--- src/rtl/uart_rx.sv ---
// uart_rx -- 8-bit asynchronous serial receiver with a single-entry output buffer.
//
// Frame: 1 start bit, 8 data bits LSB first, optional even-parity bit, 1 stop bit.
// Define UART_RX_PARITY_EN to receive 8E1 frames; without it frames are 8N1
// and parity_err is tied low.
//
// Parameters:
//   CLKS_PER_BIT  clk cycles per serial bit (even, 4..65535)
// Ports:
//   clk          rising-edge system clock
//   rst_n        asynchronous active-low reset
//   rx           serial line input, idle high (asynchronous to clk)
//   data         received byte, stable while data_valid is high
//   data_valid   data holds a byte not yet consumed
//   data_ready   consumer accepts data when high together with data_valid
//   framing_err  one-cycle pulse: stop bit sampled low
//   overrun_err  one-cycle pulse: good byte dropped because the buffer was full
//   parity_err   one-cycle pulse: parity check failed (0 without parity)
//   busy         receiver is not idle
module uart_rx #(
  parameter int CLKS_PER_BIT = 16
) (
  input  logic       clk,
  input  logic       rst_n,
  input  logic       rx,
  output logic [7:0] data,
  output logic       data_valid,
  input  logic       data_ready,
  output logic       framing_err,
  output logic       overrun_err,
  output logic       parity_err,
  output logic       busy
);

  localparam int CW = $clog2(CLKS_PER_BIT);
  localparam logic [CW-1:0] FULL_LAST = CW'(CLKS_PER_BIT - 1);
  localparam logic [CW-1:0] HALF_LAST = CW'(CLKS_PER_BIT / 2 - 1);

`ifdef UART_RX_PARITY_EN
  typedef enum logic [2:0] {IDLE, START, DATA, PARITY, STOP, WAIT_IDLE} state_t;
`else
  typedef enum logic [2:0] {IDLE, START, DATA, STOP, WAIT_IDLE} state_t;
`endif

  state_t          state, state_nxt;
  logic            rx_m, rx_s;
  logic [CW-1:0]   cnt, cnt_nxt;
  logic [2:0]      bit_idx;
  logic [7:0]      sr;
  logic            shift_en;
  logic            stop_smp;
  logic            par_ok;
  logic            good;
  logic            full;

  // Two-flop synchronizer; resets to the idle line level so reset release
  // never looks like a start bit.
  always_ff @(posedge clk or negedge rst_n) begin
    if (!rst_n) begin
      rx_m <= 1'b1;
      rx_s <= 1'b1;
    end else begin
      rx_m <= rx;
      rx_s <= rx_m;
    end
  end

  always_ff @(posedge clk or negedge rst_n) begin
    if (!rst_n) state <= IDLE;
    else        state <= state_nxt;
  end

`ifdef UART_RX_PARITY_EN
  logic par_en;
  logic par_bit;
`endif

  always_comb begin
    state_nxt = state;
    cnt_nxt   = cnt + CW'(1);
    shift_en  = 1'b0;
    stop_smp  = 1'b0;
`ifdef UART_RX_PARITY_EN
    par_en    = 1'b0;
`endif
    case (state)
      IDLE: begin
        cnt_nxt = '0;
        if (!rx_s) state_nxt = START;
      end
      START: begin
        // Half a bit in: confirm the start bit, then realign to mid-bit.
        if (cnt == HALF_LAST) begin
          cnt_nxt   = '0;
          state_nxt = rx_s ? IDLE : DATA;
        end
      end
      DATA: begin
        if (cnt == FULL_LAST) begin
          cnt_nxt  = '0;
          shift_en = 1'b1;
`ifdef UART_RX_PARITY_EN
          if (bit_idx == 3'd7) state_nxt = PARITY;
`else
          if (bit_idx == 3'd7) state_nxt = STOP;
`endif
        end
      end
`ifdef UART_RX_PARITY_EN
      PARITY: begin
        if (cnt == FULL_LAST) begin
          cnt_nxt   = '0;
          par_en    = 1'b1;
          state_nxt = STOP;
        end
      end
`endif
      STOP: begin
        // Leave on the sample edge so a following start bit is not missed.
        if (cnt == FULL_LAST) begin
          cnt_nxt   = '0;
          stop_smp  = 1'b1;
          state_nxt = rx_s ? IDLE : WAIT_IDLE;
        end
      end
      WAIT_IDLE: begin
        // Hold off a break condition until the line returns high.
        cnt_nxt = '0;
        if (rx_s) state_nxt = IDLE;
      end
      default: begin
        cnt_nxt   = '0;
        state_nxt = IDLE;
      end
    endcase
  end

`ifdef UART_RX_PARITY_EN
  assign par_ok = ~(^sr ^ par_bit);
`else
  assign par_ok = 1'b1;
`endif

  assign good = stop_smp & rx_s & par_ok;
  // A full buffer that is not being drained this cycle cannot take a new byte.
  assign full = data_valid & ~data_ready;
  assign busy = (state != IDLE);

  always_ff @(posedge clk or negedge rst_n) begin
    if (!rst_n) begin
      cnt         <= '0;
      bit_idx     <= '0;
      sr          <= '0;
      data        <= '0;
      data_valid  <= 1'b0;
      framing_err <= 1'b0;
      overrun_err <= 1'b0;
    end else begin
      cnt         <= cnt_nxt;
      framing_err <= stop_smp & ~rx_s;
      overrun_err <= good & full;
      if (shift_en) begin
        sr      <= {rx_s, sr[7:1]};
        bit_idx <= bit_idx + 3'd1;   // wraps to 0 after bit 7, ready for next frame
      end
      if (good && !full) begin
        data       <= sr;
        data_valid <= 1'b1;
      end else if (data_valid && data_ready) begin
        data_valid <= 1'b0;
      end
    end
  end

`ifdef UART_RX_PARITY_EN
  always_ff @(posedge clk or negedge rst_n) begin
    if (!rst_n) begin
      par_bit    <= 1'b0;
      parity_err <= 1'b0;
    end else begin
      if (par_en) par_bit <= rx_s;
      parity_err <= stop_smp & ~par_ok;
    end
  end
`else
  assign parity_err = 1'b0;
`endif

endmodule

--- config.mk ---
export PLATFORM = ihp-sg13g2
export DESIGN_NAME = uart_rx
export DESIGN_NICKNAME = d
export VERILOG_FILES = /design/src/rtl/uart_rx.sv
export SDC_FILE = /design/constraint.sdc
export NUM_CORES = 1
export LEC_CHECK = 0
export BUFFER_PORTS_ARGS = -buffer_cell sg13g2_buf_4
export CAP_MARGIN = 20
export CORE_AREA = 18 18 86 89
export CTS_CLUSTER_SIZE = 5
export DETAILED_ROUTE_END_ITERATION = 8
export DIE_AREA = 0 0 104 107
export GPL_TIMING_DRIVEN = 0
export PLACE_DENSITY_LB_ADDON = 0.3
export SYNTH_ARGS = -nofsm -noshare
export SYNTH_HDL_FRONTEND = slang
export SYNTH_SLANG_ARGS = --single-unit
--- constraint.sdc ---
create_clock -name clk -period 3.1 [get_ports clk]
set_input_delay 0.62 -clock clk [delete_from_list [all_inputs] [get_ports clk]]
set_output_delay 0.62 -clock clk [all_outputs]
set_load 0.01 [all_outputs]
Word level (Yosys, flattened, before mapping)
Index checks and enable logic that the tools add are counted.
{"block": "totals", "regBits": 31, "output_inout_bits": 13}
{"block": "op_classes", "addsub": 2, "n_eq_ne": 13, "muxes": 17, "bitwise_logic": 6, "n_reduce_logical": 8}
{"operator": "3-bit two-way mux", "count": 7}
{"operator": "3-bit one-hot mux with 5 select lines", "count": 1}
{"operator": "2-bit != test (second input constant)", "count": 6}
{"operator": "4-bit two-way mux", "count": 2}
{"operator": "4-bit one-hot mux with 2 select lines", "count": 1}
{"operator": "3-bit by 2-bit equality test with 1-bit output (second input constant)", "count": 2}
{"operator": "3-bit equality test (second input constant)", "count": 2}
{"operator": "6-bit AND reduction", "count": 1}
{"operator": "1-bit two-way mux", "count": 5}
{"operator": "4-bit by 1-bit adder with 4-bit output (second input constant)", "count": 1}
{"operator": "1-bit AND", "count": 4}
{"operator": "4-bit by 3-bit equality test with 1-bit output (second input constant)", "count": 1}
{"operator": "4-bit equality test (second input constant)", "count": 1}
{"operator": "3-bit by 1-bit adder with 3-bit output (second input constant)", "count": 1}
{"operator": "3-bit by 1-bit equality test with 1-bit output (second input constant)", "count": 1}
{"operator": "3-bit logical NOT", "count": 1}
{"operator": "3-bit nonzero test", "count": 1}
{"operator": "1-bit logical AND", "count": 2}
{"operator": "2-bit two-way mux", "count": 1}
{"operator": "1-bit inverter", "count": 2}
{"operator": "2-bit nonzero test", "count": 1}
{"operator": "2-bit OR reduction", "count": 1}
{"operator": "1-bit logical NOT", "count": 1}

Longest topological paths before layout
Gate-level depths: netlist of run 1.
{"block": "depth", "depth_word": 6, "mapped_depth": 5, "ltp_nobuf": 4}

Worst setup path before layout of run 1
OpenSTA, ideal clock, no wires.
{"block": "synth_timing", "path_type": "in2reg", "startpoint": "input port data_ready", "endpoint": "register data[0]", "setup_ns": 0.122, "t_arrival_ns": 1.053, "t_required_ns": 2.978, "setup_slack_ns": 1.925, "stages": 4, "n_path_buf": 1, "path_cell_list": "nor2b_1 -> nand2b_2 -> buf_4 -> mux2_1"}
{"block": "synth_via", "elab_chain_cells": 4}
{"item": "from (decl)", "line": "28", "rtl": "input logic data_ready,"}
{"item": "1-bit inverter", "line": "146", "rtl": "assign full = data_valid & ~data_ready;"}
{"item": "1-bit AND", "line": "146"}
{"item": "1-bit logical NOT", "line": "166", "rtl": "if (good && !full) begin"}
{"item": "1-bit logical AND", "line": "166"}
{"item": "to (signal assigned)", "line": "167", "rtl": "data <= sr;"}
{"item": "to (decl)", "line": "26", "rtl": "output logic [7:0] data,"}
Every way passes these cells.
A chain may end at the register's enable or synchronous reset.

Final worst setup path of run 1
{"block": "layout_timing", "startpoint": "register state[0]", "endpoint": "output port busy"}
{"block": "layout_via", "elab_chain_cells": 1}
{"item": "from (decl)", "line": "45", "rtl": "state_t state, state_nxt;"}
{"item": "from (signal assigned)", "line": "70", "rtl": "else state <= state_nxt;"}
{"item": "3-bit nonzero test", "line": "147", "rtl": "assign busy = (state != IDLE);"}
{"item": "to (decl)", "line": "32", "rtl": "output logic busy"}
Every way passes these cells.

==> load_flow_metrics.sql, run 1 <==
INSERT INTO impl_metrics (metric_group, metric, value, unit) VALUES
('setup_path', 'data_required_time_at_the_worst_endpoint', '2.48', 'ns'),
('drt', 'routedLengthmetal2', '1580', 'um'),
('layout', 'nNetsFinal', '133', ''),
('synthesis', 'ys_top_cells_by_area', 'sg13g2_dfrbpq_1 65%, sg13g2_mux2_1 8.6%, sg13g2_mux2_2 4.3%', ''),
('grt', 'grt_antenna_before_repair', '0', ''),
('cts', 'cts.clk_slew.worst_paths', '0.05', 'ns'),
('timing', 'clk_skew', '0.00672', 'ns'),
('synthesis', 'synth_commonest_cells', '31 x sg13g2_dfrbpq_1, 11 x sg13g2_mux2_1', ''),
('timing', 'finalSetupTns', '0', 'ns'),
('synthesis', 'synth_cell_types', '25', ''),
('power_and_ir_drop', 'max-vdd-ir-drop', '968', 'uV'),
('cts', 'post_cts_resized', '0', ''),
('power_and_ir_drop', 'combinationalPowerShare', '12.4', '%'),
('power_and_ir_drop', 'power.static_leakage', '136', 'nW'),
('die', 'die_area', '0.0111', 'mm2'),
('drt', 'detailroute.wirelength.metal3', '1440', 'um'),
('grt', 'grt_max_degree', '9', ''),
('place', 'place_congestion', '0.454', ''),
('timing', 'layout_setup_ws', '1.58', 'ns'),
('timing', 'fmax', '660', 'MHz'),
('place', 'port_buffers', '15', ''),
('power_and_ir_drop', 'power_density', '333', 'mW/mm2'),
('synthesis', 'synthMostInstantiatedCell', 'sg13g2_dfrbpq_1', ''),
('timing', 'finalHoldWorstSlack', '0.201', 'ns'),
('drt', 'route.detailed.vias_per_inst', '6.05', ''),
('min_path', 'min_delay_worst_endpoint', 'rx_s$_DFF_PN1_', ''),
('setup_path', 'critical_path.reg2reg.endpoint', 'sr[2]$_DFFE_PN0P_', ''),
('setup_path', 'critical_setup_path_class', 'flop to output port', ''),
('cts', 'cts-root-to-sink-buffers', '2', ''),
('layout', 'postLayoutCellArea', '0.00269', 'mm2'),
('place', 'place_inst', '118', ''),
('drt', 'avgRoutedWirePerCell', '24.1', 'um'),
('power_and_ir_drop', 'swShare', '19.1', '%'),
('status', 'result_of_the_run', 'finished, final reports clean', ''),
('synthesis', 'synth_largest_type_area_fraction', '65.1', '%'),
('cts', 'root_buffer', 'sg13g2_buf_2', ''),
('place', 'dpl_cell_area', '0.00260', 'mm2'),
('setup_path', 'worst_setup_path_start_kind', 'flop', ''),
('synthesis', 'syn-instance-count', '96', ''),
('min_path', 'worst_hold_path.num_cells', '0', ''),
('synthesis', 'yosys_warnings', '1', ''),
('timing', 'final-max-slew-violation-count', '0', ''),
('place', 'dpl_worst_slack', '1.58', 'ns'),
('place', 'detailed_place_hpwl', '2290', 'um'),
('drt', 'antenna_violation_net_count_after_detailed_routing', '0', ''),
('timing', 'hold_violations', '0', ''),
('setup_path', 'rrSetupSlack', '1.66', 'ns'),
('die', 'die_h', '107', 'um'),
('synthesis', 'synth_top_flop_cell', 'sg13g2_dfrbpq_1', ''),
('die', 'floorplan.io_pins', '17', ''),
('die', 'taps_inserted', '0', ''),
('synthesis', 'postSynthAreaPerCell', '24.3', 'um2'),
('setup_path', 'rr_worst_depth', '6', ''),
('timing', 'fin_crit_sh', '48.9', '%'),
('cts', 'latest_clock_arrival_within_the_worst_skew_pair', '0.23', 'ns'),
('synthesis', 'synth.largest_area_cell', 'sg13g2_dfrbpq_1', ''),
('power_and_ir_drop', 'cellInternalPower', '0.724', 'mW'),
('power_and_ir_drop', 'share_seq_of_total_power', '71.9', '%'),
('job', 'timing.max_cap.violations', '0', ''),
('setup_path', 'timing.rr.start', 'cnt[0]$_DFF_PN0_', ''),
('min_path', 'hold_path.class', 'flop to flop', ''),
('drt', 'dr_total_vias', '775', ''),
('power_and_ir_drop', 'total_power', '0.895', 'mW'),
('synthesis', 'syn-cell-area', '0.00233', 'mm2'),
('layout', 'diodes', '0', ''),
('timing', 'unrepaired_setup_endpoints_after_global_routing', 'no', ''),
('timing', 'tightestPinTransition', '0.268', 'ns'),
('power_and_ir_drop', 'clock_power_share', '15.7', '%'),
('timing', 'finalCriticalPeriod', '1.52', 'ns'),
('synthesis', 'seq_total_area_yosys', '65.1', '%'),
('timing', 'setup_violations', '0', '');
## power groups by stage
stage	clock network [mW]	registers (mW)	logic, mW
floorplan	0	0.643	0.0821
finish	0.140	0.643	0.111
CTS	0.145	0.643	0.112
detailed placement	0	0.651	0.112
global placement	0	0.649	0.103
global route	0.164	0.647	0.123
## worst max path at each step
| stage | start | endpoint | slack [ns] |
|---|---|---|---|
| after floorplan | data_ready | data[0]$_DFFE_PN0P_ | 1.92 |
| after global placement | data_ready | data[6]$_DFFE_PN0P_ | 1.81 |
| after detailed placement | rst_n | data[2]$_DFFE_PN0P_ | 1.58 |
| after CTS | state[0]$_DFFE_PN0P_ | busy | 1.57 |
| after global routing | state[0]$_DFFE_PN0P_ | busy | 1.45 |
| final | state[0]$_DFFE_PN0P_ | busy | 1.58 |
## per-layer routing
metal / share of wire, % / up-vias / GRT usage (%)
Metal4: 2.3 / 0 / 0
Metal2: 51 / 348 / 11.8
Metal1: - / 415 / -
Metal5: 0 / - / 0
Metal3: 47 / 12 / 7.49
## final cells by class
cell class	count	area, um2
fillers	234	1920
multi-input cells	58	746
clock buffers	9	81.6
clock inverters	1	5.44
flip-flops and latches	31	1520
plain buffers	3	45.4
repair buffers	22	269
inverters	3	16.3
tie cells	1	7.26
## placed cells by master (no fill, tap or decap)
cell,count
sg13g2_tielo,1
sg13g2_a22oi_1,1
sg13g2_nor3_1,5
sg13g2_nand2_1,2
sg13g2_mux2_1,11
sg13g2_a221oi_1,2
sg13g2_nand2b_2,1
sg13g2_nor4_2,1
sg13g2_nor2b_1,2
sg13g2_and3_1,1
sg13g2_nand3_1,3
sg13g2_dfrbpq_1,31
sg13g2_and2_1,5
sg13g2_xnor2_1,3
sg13g2_a21oi_1,2
sg13g2_or2_1,1
sg13g2_nand2b_1,3
sg13g2_buf_1,8
sg13g2_mux2_2,5
sg13g2_buf_2,9
sg13g2_and4_1,1
sg13g2_nor2_1,5
sg13g2_buf_4,16
sg13g2_buf_8,1
sg13g2_xor2_1,4
sg13g2_inv_1,4
## worst max-delay path: stages, from the launching register on
cell and delay [ns]:
sg13g2_dfrbpq_1 0.23, sg13g2_nor2_1 0.22, sg13g2_nand2b_1 0.12, sg13g2_buf_4 0.10
## logic make-up (layout without fill, tap and decap cells)
logic type,count (synthesis),count (layout),share of synthesized area [%]
flip-flops,31,31,65.1
AND/OR/NAND/NOR,30,30,12.3
multiplexers,16,16,12.8
XOR/XNOR,7,7,4.35
buffers and inverters,6,38,2.64
AO/OA/AOI/OAI,5,5,2.49
other,1,1,0.311
## state kept, by name, indices dropped and copies added, names as in the netlist
name,cells
data_valid,1
bit_idx,3
rx_s,1
rx_m,1
overrun_err,1
state,3
data,8
cnt,4
framing_err,1
sr,8
No activity file was read; power rests on OpenSTA's default activity.
==> inputs of run 2 (changes only) <==
==> constraint.sdc (replaced) <==
create_clock -name clk -period 1.52 [get_ports clk]
set_input_delay 0.304 -clock clk [delete_from_list [all_inputs] [get_ports clk]]
set_output_delay 0.304 -clock clk [all_outputs]
set_load 0.01 [all_outputs]
==> load_flow_metrics.sql, run 2 (synthesized netlist as in run 1, its figures left out) <==
INSERT INTO impl_metrics (metric_group, metric, value, unit) VALUES
('setup_path', 'critical_path.endpoint_type', 'flop', ''),
('place', 'dpl_worst_slack', '0.0829', 'ns'),
('layout', 'nNetsFinal', '136', ''),
('grt', 'globalRoute.totalOverflow', '0', ''),
('grt', 'grt_pass1_vias', '855', ''),
('drt', 'drt-pass1-iter-count', '4', ''),
('timing', 'fin_crit_sh', '88.6', '%'),
('die', 'floorplan.io_pins', '17', ''),
('cts', 'cts_num_sinks', '31', ''),
('place', 'detailed_place_hpwl', '2290', 'um'),
('timing', 'clk_skew', '0.00640', 'ns'),
('power_and_ir_drop', 'cellInternalPower', '1.48', 'mW'),
('layout', 'commonest_non_fill_non_tap_cells_in_the_layout', '31 x sg13g2_dfrbpq_1, 16 x sg13g2_buf_4, 11 x sg13g2_mux2_1', ''),
('power_and_ir_drop', 'clock_power_share', '15.6', '%'),
('cts', 'latest_clock_arrival_within_the_worst_skew_pair', '0.23', 'ns'),
('cts', 'cts.clk_slew.worst_paths', '0.05', 'ns'),
('die', 'core', '0.00460', 'mm2'),
('setup_path', 'data_required_time_at_the_worst_endpoint', '1.64', 'ns'),
('layout', 'drive_gt1_share', '26.0', '%'),
('timing', 'layout_setup_ws', '0.173', 'ns'),
('drt', 'avgRoutedWirePerCell', '23.9', 'um'),
('drt', 'detailroute.wirelength.metal3', '1420', 'um'),
('cts', 'cts_tree', 'done', ''),
('setup_path', 'worst-endpoint-arrival', '1.46', 'ns'),
('drt', 'routed-wl-metal4', '47', 'um'),
('power_and_ir_drop', 'swShare', '19.2', '%'),
('status', 'result_of_the_run', 'finished, final reports clean', ''),
('cts', 'cts_bufs_inserted', '9', ''),
('timing', 'hold_violations', '0', ''),
('timing', 'unrepaired_setup_endpoints_after_global_routing', 'no', ''),
('drt', 'route.detailed.vias_per_inst', '5.93', ''),
('place', 'place_congestion', '0.454', ''),
('power_and_ir_drop', 'psw', '0.352', 'mW'),
('place', 'port_buffers', '15', ''),
('grt', 'grt_antenna_before_repair', '0', ''),
('timing', 'fanout_violations', '0', ''),
('layout', 'most_common_cell_after_layout_fill_and_taps_aside', 'sg13g2_dfrbpq_1', ''),
('die', 'taps_inserted', '0', ''),
('drt', 'route.final.wire_length', '3130', 'um'),
('setup_path', 'worst_setup_path_start_kind', 'flop', ''),
('timing', 'fmax', '742', 'MHz'),
('layout', 'multi_input_comb_area', '746', 'um2'),
('cts', 'cts.htree.levels', '3', ''),
('setup_path', 'worstPathMaxFanout', '8', ''),
('drt', 'antenna_violation_net_count_after_detailed_routing', '0', ''),
('timing', 'tightestPinTransition', '0.236', 'ns'),
('power_and_ir_drop', 'power_density', '676', 'mW/mm2'),
('die', 'floorplan.initialDensity', '50.7', '%'),
('layout', 'diodes', '0', ''),
('cts', 'root_buffer', 'sg13g2_buf_2', ''),
('timing', 'setup_violations', '0', ''),
('timing', 'final-max-slew-violation-count', '0', ''),
('layout', 'layout.core_utilization', '58.9', '%'),
('grt', 'wire_length_of_the_first_global_routing_pass', '5300', 'um'),
('layout', 'flow.area_growth_from_synthesis', '16.3', '%'),
('drt', 'route.detailed.drc', '0', ''),
('drt', 'dr_total_vias', '777', ''),
('layout', 'seq_area', '0.00152', 'mm2'),
('drt', 'drtIter0Drc', '27', ''),
('job', 'timing.max_cap.violations', '0', ''),
('die', 'die_area', '0.0111', 'mm2'),
('min_path', 'hold_path.class', 'input port to flop', ''),
('die', 'fp.dieW', '104', 'um'),
('cts', 'cts-root-to-sink-buffers', '2', ''),
('grt', 'grt_util_all_layers', '4.67', '%'),
('timing', 'finalCriticalPeriod', '1.35', 'ns'),
('power_and_ir_drop', 'max-vdd-ir-drop', '5240', 'uV'),
('layout', 'fillerInstances', '233', ''),
('drt', 'routedLengthmetal2', '1660', 'um'),
('die', 'die_h', '107', 'um'),
('power_and_ir_drop', 'share_seq_of_total_power', '71.5', '%'),
('die', 'floorplan.rows', '18', ''),
('layout', 'reg.largest.list', 'data (8), sr (8), cnt (4)', ''),
('timing', 'timing.slew.headroom', '90.6', '%'),
('grt', 'grt_max_degree', '9', ''),
('power_and_ir_drop', 'power.static_leakage', '135', 'nW'),
('timing', 'finalSetupTns', '0', 'ns'),
('setup_path', 'critical_setup_path_class', 'flop to flop', ''),
('power_and_ir_drop', 'combinationalPowerShare', '12.9', '%');
==> run 2: cell count changes in the layout (fill, tap and decap cells not counted), sizes merged <==
| cell | delta |
|---|---|
| buf | +3 |
==> run 2: final timing paths <==
| path | from | to | slack, ns | depth (start not counted) |
|---|---|---|---|---|
| setup / recovery | state[2]$_DFFE_PN0P_ | sr[4]$_DFFE_PN0P_ | 0.17 | 7 |
| hold / removal | rx | rx_m$_DFF_PN1_ | 0.19 | 2 |
| setup reg to reg | state[2]$_DFFE_PN0P_ | sr[4]$_DFFE_PN0P_ | 0.17 | 7 |
| hold reg to reg | rx_m$_DFF_PN1_ | rx_s$_DFF_PN1_ | 0.20 | 0 |
| max in group asynchronous | rst_n | data[0]$_DFFE_PN0P_ | 0.57 | 4 |
| min in group asynchronous | rst_n | sr[3]$_DFFE_PN0P_ | 0.41 | 2 |
==> run 2: cell type report <==
class	instances	area share (%)
flip-flops and latches	31	56.0
multi-input cells	58	27.5
repair buffers	25	10.8
clock buffers	9	3.01
plain buffers	3	1.67
inverters	3	0.602
tie cells	1	0.268
clock inverters	1	0.201
==> run 2: critical path, stage by stage, from the launching register on <==
cell and delay, ns:
sg13g2_dfrbpq_1 0.19, sg13g2_buf_1 0.14, sg13g2_nand2b_1 0.18, sg13g2_nor3_1 0.16
sg13g2_and2_1 0.14, sg13g2_buf_8 0.08, sg13g2_buf_2 0.14, sg13g2_mux2_2 0.20
==> run 2: power groups by stage <==
stage	combinational (mW)	clock, mW	sequential (mW)
floorplan	0.167	0	1.31
global placement	0.211	0	1.32
detailed placement	0.228	0	1.33
CTS	0.228	0.295	1.31
global route	0.260	0.335	1.32
finish	0.236	0.286	1.31
==> run 2: per-stage QoR <==
stage | instances | instance area, um2 | total power [mW] | hold slack, ns
after detailed placement | 118 | 2600 | 1.56 | 0.189
after floorplan | 96 | 2330 | 1.48 | 0.184
after global placement | 111 | 2550 | 1.53 | 0.185
after CTS | 128 | 2690 | 1.84 | 0.180
after global routing | 131 | 2710 | 1.92 | 0.156
final | 131 | 2710 | 1.83 | 0.188
==> run 2: what timing repair did <==
| item | 4_1_cts | 5_1_grt |
|---|---|---|
| gates resized for setup | 0 | 1 |
| setup endpoints to repair | 0 | 7 |
| setup buffers | 0 | 3 |
| hold buffers | 0 | 0 |
==> run 2: per-layer routing <==
| metal | GRT usage [%] | vias to the layer above | part of all wire (%) |
|---|---|---|---|
| Metal1 | - | 423 | - |
| Metal2 | 11.8 | 346 | 53 |
| Metal3 | 7.49 | 8 | 45 |
| Metal4 | 0 | 0 | 1.5 |
| Metal5 | 0 | - | 0 |
==> inputs of run 3 (changes only) <==
--- a/config.mk
+++ b/config.mk
@@ -7,10 +7,10 @@
 export LEC_CHECK = 0
 export BUFFER_PORTS_ARGS = -buffer_cell sg13g2_buf_4
 export CAP_MARGIN = 20
-export CORE_AREA = 18 18 86 89
+export CORE_AREA = 18 18 88 91
 export CTS_CLUSTER_SIZE = 5
 export DETAILED_ROUTE_END_ITERATION = 8
-export DIE_AREA = 0 0 104 107
+export DIE_AREA = 0 0 106 109
 export GPL_TIMING_DRIVEN = 0
 export PLACE_DENSITY_LB_ADDON = 0.3
 export SYNTH_ARGS = -nofsm -noshare
==> constraint.sdc (replaced) <==
create_clock -name clk -period 1.55 [get_ports clk]
set_input_delay 0.31 -clock clk [delete_from_list [all_inputs] [get_ports clk]]
set_output_delay 0.31 -clock clk [all_outputs]
set_load 0.01 [all_outputs]
==> load_flow_metrics.sql, run 3 (synthesized netlist as in run 1, its figures left out) <==
INSERT INTO impl_metrics (metric_group, metric, value, unit) VALUES
('status', 'result_of_the_run', 'finished, final reports clean', ''),
('layout', 'fillerInstances', '271', ''),
('layout', 'layout.core_utilization', '55.2', '%'),
('layout', 'reg.largest.list', 'data (8), sr (8), cnt (4)', ''),
('setup_path', 'worst-endpoint-arrival', '1.45', 'ns'),
('place', 'detailed_place_hpwl', '2310', 'um'),
('cts', 'cts.htree.levels', '3', ''),
('cts', 'latest_clock_arrival_within_the_worst_skew_pair', '0.21', 'ns'),
('layout', 'multi_input_comb_area', '746', 'um2'),
('timing', 'finalCriticalPeriod', '1.35', 'ns'),
('layout', 'most_common_cell_after_layout_fill_and_taps_aside', 'sg13g2_dfrbpq_1', ''),
('drt', 'route.detailed.vias_per_inst', '6.13', ''),
('layout', 'nNetsFinal', '136', ''),
('drt', 'antenna_violation_net_count_after_detailed_routing', '0', ''),
('grt', 'grt_antenna_before_repair', '0', ''),
('timing', 'fanout_violations', '0', ''),
('setup_path', 'worstPathMaxFanout', '8', ''),
('die', 'die_h', '109', 'um'),
('setup_path', 'path_cells', 'buf_1, nand2b_1, nor3_1, and2_1, buf_8, buf_2, mux2_2', ''),
('setup_path', 'worst_setup_path_start_kind', 'flop', ''),
('die', 'taps_inserted', '0', ''),
('grt', 'grt_pass1_vias', '861', ''),
('cts', 'cts_num_sinks', '31', ''),
('layout', 'diodes', '0', ''),
('die', 'floorplan.io_pins', '17', ''),
('cts', 'cts_hold_repair.buffers', '0', ''),
('timing', 'setup_violations', '0', ''),
('drt', 'avgRoutedWirePerCell', '24.7', 'um'),
('layout', 'commonest_non_fill_non_tap_cells_in_the_layout', '31 x sg13g2_dfrbpq_1, 25 x sg13g2_buf_4, 11 x sg13g2_mux2_1', ''),
('cts', 'cts_bufs_inserted', '9', ''),
('timing', 'tightestPinTransition', '0.244', 'ns'),
('drt', 'route.detailed.drc', '0', ''),
('setup_path', 'timing.critical_path.slowest_stage_cell', 'sg13g2_mux2_2', ''),
('timing', 'hold_violations', '0', ''),
('grt', 'globalRoute.totalOverflow', '0', ''),
('job', 'timing.max_cap.violations', '0', ''),
('drt', 'dr_total_vias', '803', ''),
('timing', 'clk_skew', '0.00271', 'ns'),
('cts', 'cts_tree', 'done', ''),
('grt', 'grt_util_all_layers', '4.29', '%'),
('timing', 'fmax', '740', 'MHz'),
('drt', 'detailroute.wirelength.metal3', '1430', 'um'),
('die', 'die_area', '0.0116', 'mm2'),
('cts', 'cts-root-to-sink-buffers', '2', ''),
('power_and_ir_drop', 'power.static_leakage', '156', 'nW'),
('power_and_ir_drop', 'power_density', '696', 'mW/mm2'),
('timing', 'final-max-slew-violation-count', '0', ''),
('power_and_ir_drop', 'max-vdd-ir-drop', '3150', 'uV'),
('setup_path', 'data_required_time_at_the_worst_endpoint', '1.65', 'ns'),
('layout', 'drive_gt1_share', '26.0', '%'),
('layout', 'flow.area_growth_from_synthesis', '18.4', '%'),
('die', 'floorplan.initialDensity', '46.7', '%'),
('drt', 'drtIter0Drc', '35', ''),
('place', 'place_congestion', '0.455', ''),
('min_path', 'hold_path.class', 'flop to flop', ''),
('timing', 'finalSetupTns', '0', 'ns'),
('setup_path', 'timing.critical_path.slowest_cell_delay', '0.20', 'ns'),
('grt', 'grt_max_degree', '9', ''),
('die', 'fp.dieW', '106', 'um'),
('timing', 'timing.slew.headroom', '90.3', '%'),
('die', 'core', '0.00500', 'mm2'),
('die', 'floorplan.rows', '19', ''),
('grt', 'wire_length_of_the_first_global_routing_pass', '5170', 'um'),
('setup_path', 'critical_setup_path_class', 'flop to flop', ''),
('cts', 'root_buffer', 'sg13g2_buf_4', ''),
('drt', 'routedLengthmetal2', '1740', 'um'),
('drt', 'route.final.wire_length', '3240', 'um'),
('setup_path', 'critical_path.endpoint_type', 'flop', ''),
('layout', 'seq_area', '0.00152', 'mm2'),
('drt', 'drt-pass1-iter-count', '4', ''),
('place', 'port_buffers', '15', ''),
('timing', 'unrepaired_setup_endpoints_after_global_routing', 'no', ''),
('drt', 'routed-wl-metal4', '58', 'um'),
('drt', 'dr.max_layer_used', 'Metal5', ''),
('cts', 'cts.clk_slew.worst_paths', '0.04', 'ns'),
('timing', 'fin_crit_sh', '87.2', '%');
[run 3: changes by cell type in the layout (fill, tap and decap cells not counted)]
| cell | before | now |
|---|---|---|
| sg13g2_buf_2 | 10 | 1 |
| sg13g2_buf_4 | 16 | 25 |
[run 3: timing repair]
item,4_1_cts,5_1_grt
resized for setup,0,1
setup buffers,0,3
endpoints found under the setup margin,0,7
[run 3: worst paths after layout]
kind	end	slack, ns	startpoint	cells after the start
hold / removal	rx_s$_DFF_PN1_	0.20	rx_m$_DFF_PN1_	0
setup / recovery	sr[2]$_DFFE_PN0P_	0.20	state[2]$_DFFE_PN0P_	7
hold reg to reg	rx_s$_DFF_PN1_	0.20	rx_m$_DFF_PN1_	0
min in group asynchronous	sr[7]$_DFFE_PN0P_	0.42	rst_n	2
max in group asynchronous	data[3]$_DFFE_PN0P_	0.59	rst_n	4
setup reg to reg	sr[2]$_DFFE_PN0P_	0.20	state[2]$_DFFE_PN0P_	7
[run 3: metrics by stage]
stage | worst slack, ns | power [mW] | cell area (um2) | hold slack (ns) | instances
final | 0.199 | 1.92 | 2760 | 0.195 | 131
after detailed placement | 0.124 | 1.53 | 2600 | 0.185 | 118
after CTS | 0.115 | 1.92 | 2740 | 0.195 | 128
after global routing | 0.0798 | 2.00 | 2760 | 0.190 | 131
after floorplan | 0.490 | 1.45 | 2330 | 0.184 | 96
after global placement | 0.378 | 1.51 | 2550 | 0.184 | 111
[run 3: area by class of cell]
type | count | share of cell area [%]
buffer | 3 | 1.64
sequential | 31 | 55.0
inverter | 3 | 0.591
clock inverter | 1 | 0.197
timing repair buffer | 25 | 10.6
clock buffer | 9 | 4.73
tie | 1 | 0.263
multi-input combinational | 58 | 27.0
[run 3: metal layers]
metal | vias up | track usage (%)
Metal2 | 361 | 10.8
Metal3 | 14 | 6.69
Metal5 | - | 0
Metal1 | 426 | -
Metal4 | 2 | 0.122
[run 3: where the power goes]
part	switching, mW	total (mW)	internal (mW)
clock network	0.179	0.392	0.214
registers	0.0746	1.29	1.22
logic	0.112	0.236	0.125
[run 3: worst max-delay path, delay by kind of cell, from the launching register on]
kind | cells | cell delay [ns]
flops | 1 | 0.18
buf+inv | 3 | 0.35
mux | 1 | 0.20
simple gates | 3 | 0.50
